`src/rtl/icache_assoc_if.sv`:
```
// Fetch-port and instruction-memory bundle for icache_assoc.
// The slave side is the cache; the master side is the datapath/memory.
interface icache_assoc_if;
  logic        imemREN;
  logic [31:0] imemaddr;
  logic        ihit;
  logic [31:0] imemload;
  logic        flush;
  logic        iREN;
  logic [31:0] iaddr;
  logic [31:0] iload;
  logic        iwait;
  logic [31:0] hit_count;
  logic [31:0] miss_count;

  modport slave (
    input  imemREN, imemaddr, flush, iload, iwait,
    output ihit, imemload, iREN, iaddr,
    output hit_count, miss_count
  );

  modport master (
    output imemREN, imemaddr, flush, iload, iwait,
    input  ihit, imemload, iREN, iaddr,
    input  hit_count, miss_count
  );
endinterface

```
`src/rtl/icache_assoc.sv`:
```
// Set-associative instruction cache with LRU ages,
// burst refill, flush and hit/miss counters.
module icache_assoc #(
  parameter int WAYS     = 2,
  parameter int SETS     = 8,
  parameter int BLKWORDS = 2
) (
  input  logic CLK,
  input  logic RST,
  icache_assoc_if.slave bus
);
  localparam int WB = $clog2(BLKWORDS);
  localparam int KW = (BLKWORDS > 1) ? WB : 1;
  localparam int IW = $clog2(SETS);
  localparam int AW = (WAYS > 1) ? $clog2(WAYS) : 1;
  localparam int LO = 2 + WB + IW;
  localparam int TW = 32 - LO;

  typedef enum logic {IDLE, FILL} state_t;

  state_t        state_q;
  logic [KW-1:0] k_q;
  logic [31:0]   base_q;
  logic [AW-1:0] vic_q;
  logic [31:0]   hit_q;
  logic [31:0]   miss_q;

  logic          valid_q [WAYS][SETS];
  logic [TW-1:0] tag_q   [WAYS][SETS];
  logic [31:0]   data_q  [WAYS][SETS][BLKWORDS];
  logic [AW-1:0] age_q   [SETS][WAYS];

  logic [IW-1:0] idx, fidx, uset;
  logic [TW-1:0] tag, ftag;
  logic [KW-1:0] wsel;
  logic [AW-1:0] hway, vic, uway;
  logic          hit, lookup, last, upd;

  assign idx  = IW'(bus.imemaddr >> (2 + WB));
  assign tag  = bus.imemaddr[31:LO];
  assign wsel = KW'((bus.imemaddr >> 2) & (BLKWORDS - 1));
  assign fidx = IW'(base_q >> (2 + WB));
  assign ftag = base_q[31:LO];

  // Tag compare across the indexed set.
  always_comb begin
    hit  = 1'b0;
    hway = '0;
    for (int w = 0; w < WAYS; w++) begin
      if (!hit && valid_q[w][idx] && tag_q[w][idx] == tag) begin
        hit  = 1'b1;
        hway = AW'(w);
      end
    end
  end

  // Victim: lowest invalid way, else the oldest (age WAYS-1).
  always_comb begin
    vic = '0;
    for (int w = 0; w < WAYS; w++)
      if (age_q[idx][w] == AW'(WAYS - 1)) vic = AW'(w);
    for (int w = WAYS - 1; w >= 0; w--)
      if (!valid_q[w][idx]) vic = AW'(w);
  end

  assign lookup = (state_q == IDLE) && bus.imemREN && !bus.flush;
  assign last   = (state_q == FILL) && !bus.iwait && !bus.flush
                  && (k_q == KW'(BLKWORDS - 1));

  assign bus.ihit     = lookup && hit;
  assign bus.imemload = bus.ihit ? data_q[hway][idx][wsel] : 32'h0;
  assign bus.iREN     = (state_q == FILL);
  assign bus.iaddr    = (state_q == FILL)
                        ? base_q + 32'({k_q, 2'b00})
                        : bus.imemaddr;
  assign bus.hit_count  = hit_q;
  assign bus.miss_count = miss_q;

  // A hit and a refill completion both promote one way to age 0.
  always_comb begin
    upd  = bus.ihit || last;
    uset = bus.ihit ? idx : fidx;
    uway = bus.ihit ? hway : vic_q;
  end

  // Control FSM, valid bits, ages and counters.
  always_ff @(posedge CLK or posedge RST) begin
    if (RST) begin
      state_q <= IDLE;
      k_q     <= '0;
      base_q  <= '0;
      vic_q   <= '0;
      hit_q   <= '0;
      miss_q  <= '0;
      for (int s = 0; s < SETS; s++)
        for (int w = 0; w < WAYS; w++) begin
          valid_q[w][s] <= 1'b0;
          age_q[s][w]   <= AW'(w);
        end
    end else begin
      if (bus.ihit) hit_q <= hit_q + 32'd1;
      if (bus.flush) begin
        state_q <= IDLE;
        k_q     <= '0;
        for (int s = 0; s < SETS; s++)
          for (int w = 0; w < WAYS; w++) begin
            valid_q[w][s] <= 1'b0;
            age_q[s][w]   <= AW'(w);
          end
      end else begin
        if (upd) begin
          for (int w = 0; w < WAYS; w++) begin
            if (AW'(w) == uway)
              age_q[uset][w] <= '0;
            else if (age_q[uset][w] < age_q[uset][uway])
              age_q[uset][w] <= age_q[uset][w] + AW'(1);
          end
        end
        unique case (state_q)
          IDLE: begin
            if (bus.imemREN && !hit) begin
              state_q <= FILL;
              base_q  <= bus.imemaddr & ~32'(BLKWORDS * 4 - 1);
              vic_q   <= vic;
              k_q     <= '0;
              miss_q  <= miss_q + 32'd1;
            end
          end
          FILL: begin
            if (!bus.iwait) k_q <= k_q + KW'(1);
            if (last) begin
              valid_q[vic_q][fidx] <= 1'b1;
              state_q <= IDLE;
              k_q     <= '0;
            end
          end
          default: state_q <= IDLE;
        endcase
      end
    end
  end

  // Line storage; written word by word during a refill.
  always_ff @(posedge CLK) begin
    if (state_q == FILL && !bus.iwait && !bus.flush) begin
      data_q[vic_q][fidx][k_q] <= bus.iload;
      tag_q[vic_q][fidx]       <= ftag;
    end
  end
endmodule

```
`src/flat_wrapper.sv`:
```
// flat-port wrapper written by rule: the top's interface ports become plain ports
module icache_assoc_flat 
#(
  parameter int WAYS     = 2,
  parameter int SETS     = 8,
  parameter int BLKWORDS = 2
)
  (CLK, RST, bus_imemREN, bus_imemaddr, bus_flush, bus_iload, bus_iwait, bus_ihit, bus_imemload, bus_iREN, bus_iaddr, bus_hit_count, bus_miss_count);
  icache_assoc_if bus_i ();
  input  logic CLK;
  input  logic RST;
  input wire logic [$bits(bus_i.imemREN)-1:0] bus_imemREN;
  input wire logic [$bits(bus_i.imemaddr)-1:0] bus_imemaddr;
  input wire logic [$bits(bus_i.flush)-1:0] bus_flush;
  input wire logic [$bits(bus_i.iload)-1:0] bus_iload;
  input wire logic [$bits(bus_i.iwait)-1:0] bus_iwait;
  output wire logic [$bits(bus_i.ihit)-1:0] bus_ihit;
  output wire logic [$bits(bus_i.imemload)-1:0] bus_imemload;
  output wire logic [$bits(bus_i.iREN)-1:0] bus_iREN;
  output wire logic [$bits(bus_i.iaddr)-1:0] bus_iaddr;
  output wire logic [$bits(bus_i.hit_count)-1:0] bus_hit_count;
  output wire logic [$bits(bus_i.miss_count)-1:0] bus_miss_count;
  assign bus_i.imemREN = bus_imemREN;
  assign bus_i.imemaddr = bus_imemaddr;
  assign bus_i.flush = bus_flush;
  assign bus_i.iload = bus_iload;
  assign bus_i.iwait = bus_iwait;
  assign bus_ihit = bus_i.ihit;
  assign bus_imemload = bus_i.imemload;
  assign bus_iREN = bus_i.iREN;
  assign bus_iaddr = bus_i.iaddr;
  assign bus_hit_count = bus_i.hit_count;
  assign bus_miss_count = bus_i.miss_count;
  icache_assoc #(.WAYS(WAYS), .SETS(SETS), .BLKWORDS(BLKWORDS)) u_core (.CLK(CLK), .RST(RST), .bus(bus_i));
endmodule
```
`config.mk`:
```
export PLATFORM = ihp-sg13g2
export DESIGN_NAME = icache_assoc_flat
export DESIGN_NICKNAME = d
export VERILOG_FILES = /design/src/rtl/icache_assoc_if.sv /design/src/rtl/icache_assoc.sv /design/src/flat_wrapper.sv
export SDC_FILE = /design/constraint.sdc
export NUM_CORES = 2
export LEC_CHECK = 0
export ABC_AREA = 1
export ABC_CLOCK_PERIOD_IN_PS = 7850
export BUFFER_PORTS_ARGS = -buffer_cell sg13g2_buf_1
export CAP_MARGIN = 10
export CELL_PAD_IN_SITES_DETAIL_PLACEMENT = 0
export CELL_PAD_IN_SITES_GLOBAL_PLACEMENT = 1
export CORE_MARGIN = 20
export CORE_UTILIZATION = 40
export CTS_CLUSTER_DIAMETER = 30
export DETAILED_ROUTE_END_ITERATION = 16
export GPL_TIMING_DRIVEN = 0
export PLACE_DENSITY = 0.72
export SLEW_MARGIN = 20
export SYNTH_ARGS = -nofsm -noshare
export SYNTH_HDL_FRONTEND = slang
export SYNTH_SLANG_ARGS = --single-unit
```
`constraint.sdc`:
```
create_clock -name CLK -period 7.85 [get_ports CLK]
set_clock_uncertainty 0.2 [all_clocks]
set_input_delay 1.1775 -clock CLK [delete_from_list [all_inputs] [get_ports CLK]]
set_output_delay 1.1775 -clock CLK [all_outputs]
set_load 0.005 [all_outputs]
```
==> summary.md <==
| Metric | Value |
|---|---|
| Status | finished, violations left |
| Violated checks | max-fanout violations |
| Final Wtd Congestion | 0.5984 |
| WP data required | 6470 ps |
| Final Worst Setup Slack | 148.7 ps |
| Hold Slack | 74.53 ps |
| Switch Pwr | 7292 uW |
| Die height | 639.8 um |
| Crit path kind | in2out |
| Final cycle utilization of the critical path | 98.11% |
| Longest Clk Path Bufs | 4 |
| Max cap viols | 0 |
| Nets@finish | 12618 |
| CP dominant cell by count | buf_1 |
| Yosys warning total | 1 |
| Top cells by area, synth | dfrbpq_1 53%, o21ai_1 12%, nand2_1 11% |
| Die area | 409400 um2 |
| Clock Latency Late Sink | 490 ps |
| Tap Count | 0 |
| Final wirelength | 587.8 mm |
| Die width | 639.8 um |
| Root Buffer | buf_16 |
| Core Footprint | 355800 um2 |
| Final hold vios | 0 |
| CTS Buf Count | 647 |
| Max-fanout violation count | 1 |
| Setup Buffers After CTS | 0 |
| Comb pwr share | 10.4% |
| Top-area cell type share of the netlist area | 53.37% |
| Worst EP arrival | 6320 ps |
| Total Power | 34440 uW |
| Buf/Inv on CP | 12 |
| Vias/cell | 6.556 |
| Leakage | 11.50 uW |
| Share of cells above drive strength 1 | 8.825% |
| Initial antenna violation count | 23 |
| Setup WS pre-CTS | -381.7 ps |
| CTS tree | built |
| Sw frac | 21.17% |
| Port bufs | 169 |
| Initial core utilization | 40.45% |
| GRT overflow | 0 |
| First-pass GRT wire length | 765.0 mm |
| Row count | 157 |
| Kind of end point of the critical path | primary output |
| Top-Level Pins | 199 |
| RSZ-0062 raised after global routing | false |
| Hold Crit Class | reg2reg |
| CP peak stage delay | 510 ps |
| Final setup viols | 0 |
| Slew headroom | 70.46% |
| Cells after Synth | 9504 |
| Sink Count | 1568 |
| Drt first-iter violations | 10627 |
| Critical path startpoint category | primary input |
| Total track usage | 17.87% |
| Fmax | 129.8 MHz |
| Most frequent cells in the layout | 2111 x nand2_1, 1967 x o21ai_1, 1649 x buf_1 |
| Cell Int Power | 27140 uW |
| Largest net degree at the start of global routing | 17 |
| Commonest non-fill, non-tap cell in the layout | nand2_1 |
| FILL cells | 19877 |
| Sequential share of power | 40.5% |
| Antenna-violating nets left | 0 |
| Critical-path top delay cell | buf_1 |
| Minimum clock period | 7701 ps |
| DP Cell Count | 11900 |
| Vias | 84409 |
| Tightest Pin Transition | 740.7 ps |
| Syn_area_per_cell | 15.14 um2 |
| FF-to-FF setup slack | 4320 ps |
| Syn Std Cell Area | 143900 um2 |
| Drt pass-1 iters | 5 |
| HPWL Detailed | 481.2 mm |
| Yosys cell types | 35 |
| Area grow syn2layout | 34.57% |
| DR WL/cell | 45.65 um |
| Synth area leader | dfrbpq_1 |
| CP delay by family, top | buffers and inverters |
| Number of global-route vias before repair | 76575 |
| Worst-path clk slew | 20 ps |
| Pwr/cell area | 177.8 nW/um2 |
| Drt drc | 0 |
| VDD IR max | 0.007642 V |
| FF+latch count, synth | 1568 |
| Slew Viols, Final | 0 |
| Worst-path fanout max | 8 |
| Part of the power in the clock network | 49.1% |
| Post-synthesis sequential area ratio | 53.37% |
| Post-route insts no fill | 12875 |
| Clock H-tree levels | 7 |
[synthesized netlist by cell type (all sizes together)]
| cell | instances |
|---|---|
| a21o | 2 |
| a21oi | 471 |
| a22oi | 23 |
| and2 | 3 |
| and3 | 2 |
| buf | 855 |
| dfrbpq | 1568 |
| inv | 406 |
| mux2 | 20 |
| nand2 | 2187 |
| nand2b | 463 |
| nand3 | 529 |
| nand3b | 28 |
| nand4 | 32 |
| nor2 | 751 |
| nor2b | 65 |
| nor3 | 37 |
| nor4 | 27 |
| o21ai | 1967 |
| tiehi | 1 |
| xnor2 | 54 |
| xor2 | 13 |
[power by group through the flow]
stage               Clock, uW  Sequential (uW)  Combinational (uW)
floorplan                   0            13800                2220
global placement            0            14000                3190
finish                  16900            14000                3570
global route            17200            14100                3870
detailed placement          0            14000                3420
CTS                     16800            13900                3450
[area by class of cell]
class / count / area, um2 / share of cell area (%)
inverters: 406 / 2261 / 1.167
multi-input cells: 6674 / 56670 / 29.26
repair buffers: 957 / 6984 / 3.606
clock inverters: 284 / 1769 / 0.9134
plain buffers: 855 / 8179 / 4.223
tie cells: 1440 / 10450 / 5.396
clock buffers: 688 / 30530 / 15.76
diodes: 3 / 16.33 / 0.008431
flip-flops and latches: 1568 / 76810 / 39.66
[flip-flops by register name, indices dropped and copies added, names as in the netlist]
| register | cells |
|---|---|
| u_core.valid_q | 16 |
| u_core.bus.iREN | 1 |
| u_core.bus.miss_count | 32 |
| u_core.vic_q | 1 |
| u_core.base_q | 29 |
| u_core.data_q | 1024 |
| u_core.k_q | 1 |
| u_core.tag_q | 416 |
| u_core.bus.hit_count | 32 |
| u_core.age_q | 16 |
[per-stage QoR]
| stage | area [um2] | TNS (ps) | utilization [%] |
|---|---|---|---|
| after floorplan | 154400 | 0 | - |
| after global placement | 155600 | 0 | 43.73 |
| after detailed placement | 161300 | -4135 | 45.34 |
| after CTS | 193600 | 0 | 54.42 |
| after global routing | 193700 | 0 | 54.43 |
| final | 193700 | 0 | 54.43 |
[per-layer routing]
metal | wire length [um] | vias up | track usage, %
Metal2 | 251900 | 40191 | 41.88
Metal1 | - | 37580 | -
Metal3 | 245200 | 6220 | 27.19
Metal4 | 86460 | 418 | 3.946
Metal5 | 4240 | - | 0.1298
[worst paths after layout]
check	from	to	cells after the start
min in group asynchronous	RST	u_core.age_q[13]	3
worst max register to register	u_core.tag_q[0][196]	u_core.age_q[1]	23
worst min-delay path	u_core.bus.hit_count[31]	u_core.bus.hit_count[31]	1
worst max-delay path	bus_imemaddr[4]	bus_imemload[9]	25
worst min register to register	u_core.bus.hit_count[31]	u_core.bus.hit_count[31]	1
max in group asynchronous	RST	u_core.valid_q[0]	7
[kinds of logic (layout without fill, tap and decap cells)]
logic type	count (synthesis)	count (layout)	share of synthesized area [%]
compound gates	2463	2463	15.59
xor+xnor	67	67	0.6757
buf+inv	1261	3190	7.249
flops	1568	1568	53.37
mux	20	20	0.2521
other cells	1	1443	0.005043
simple gates	4124	4124	22.85
[timing repair]
item,in CTS,in global routing
hold buffers,0,0
endpoints found under the setup margin,26,30
resized for setup,6,18
(Power assumes the default switching activity.)
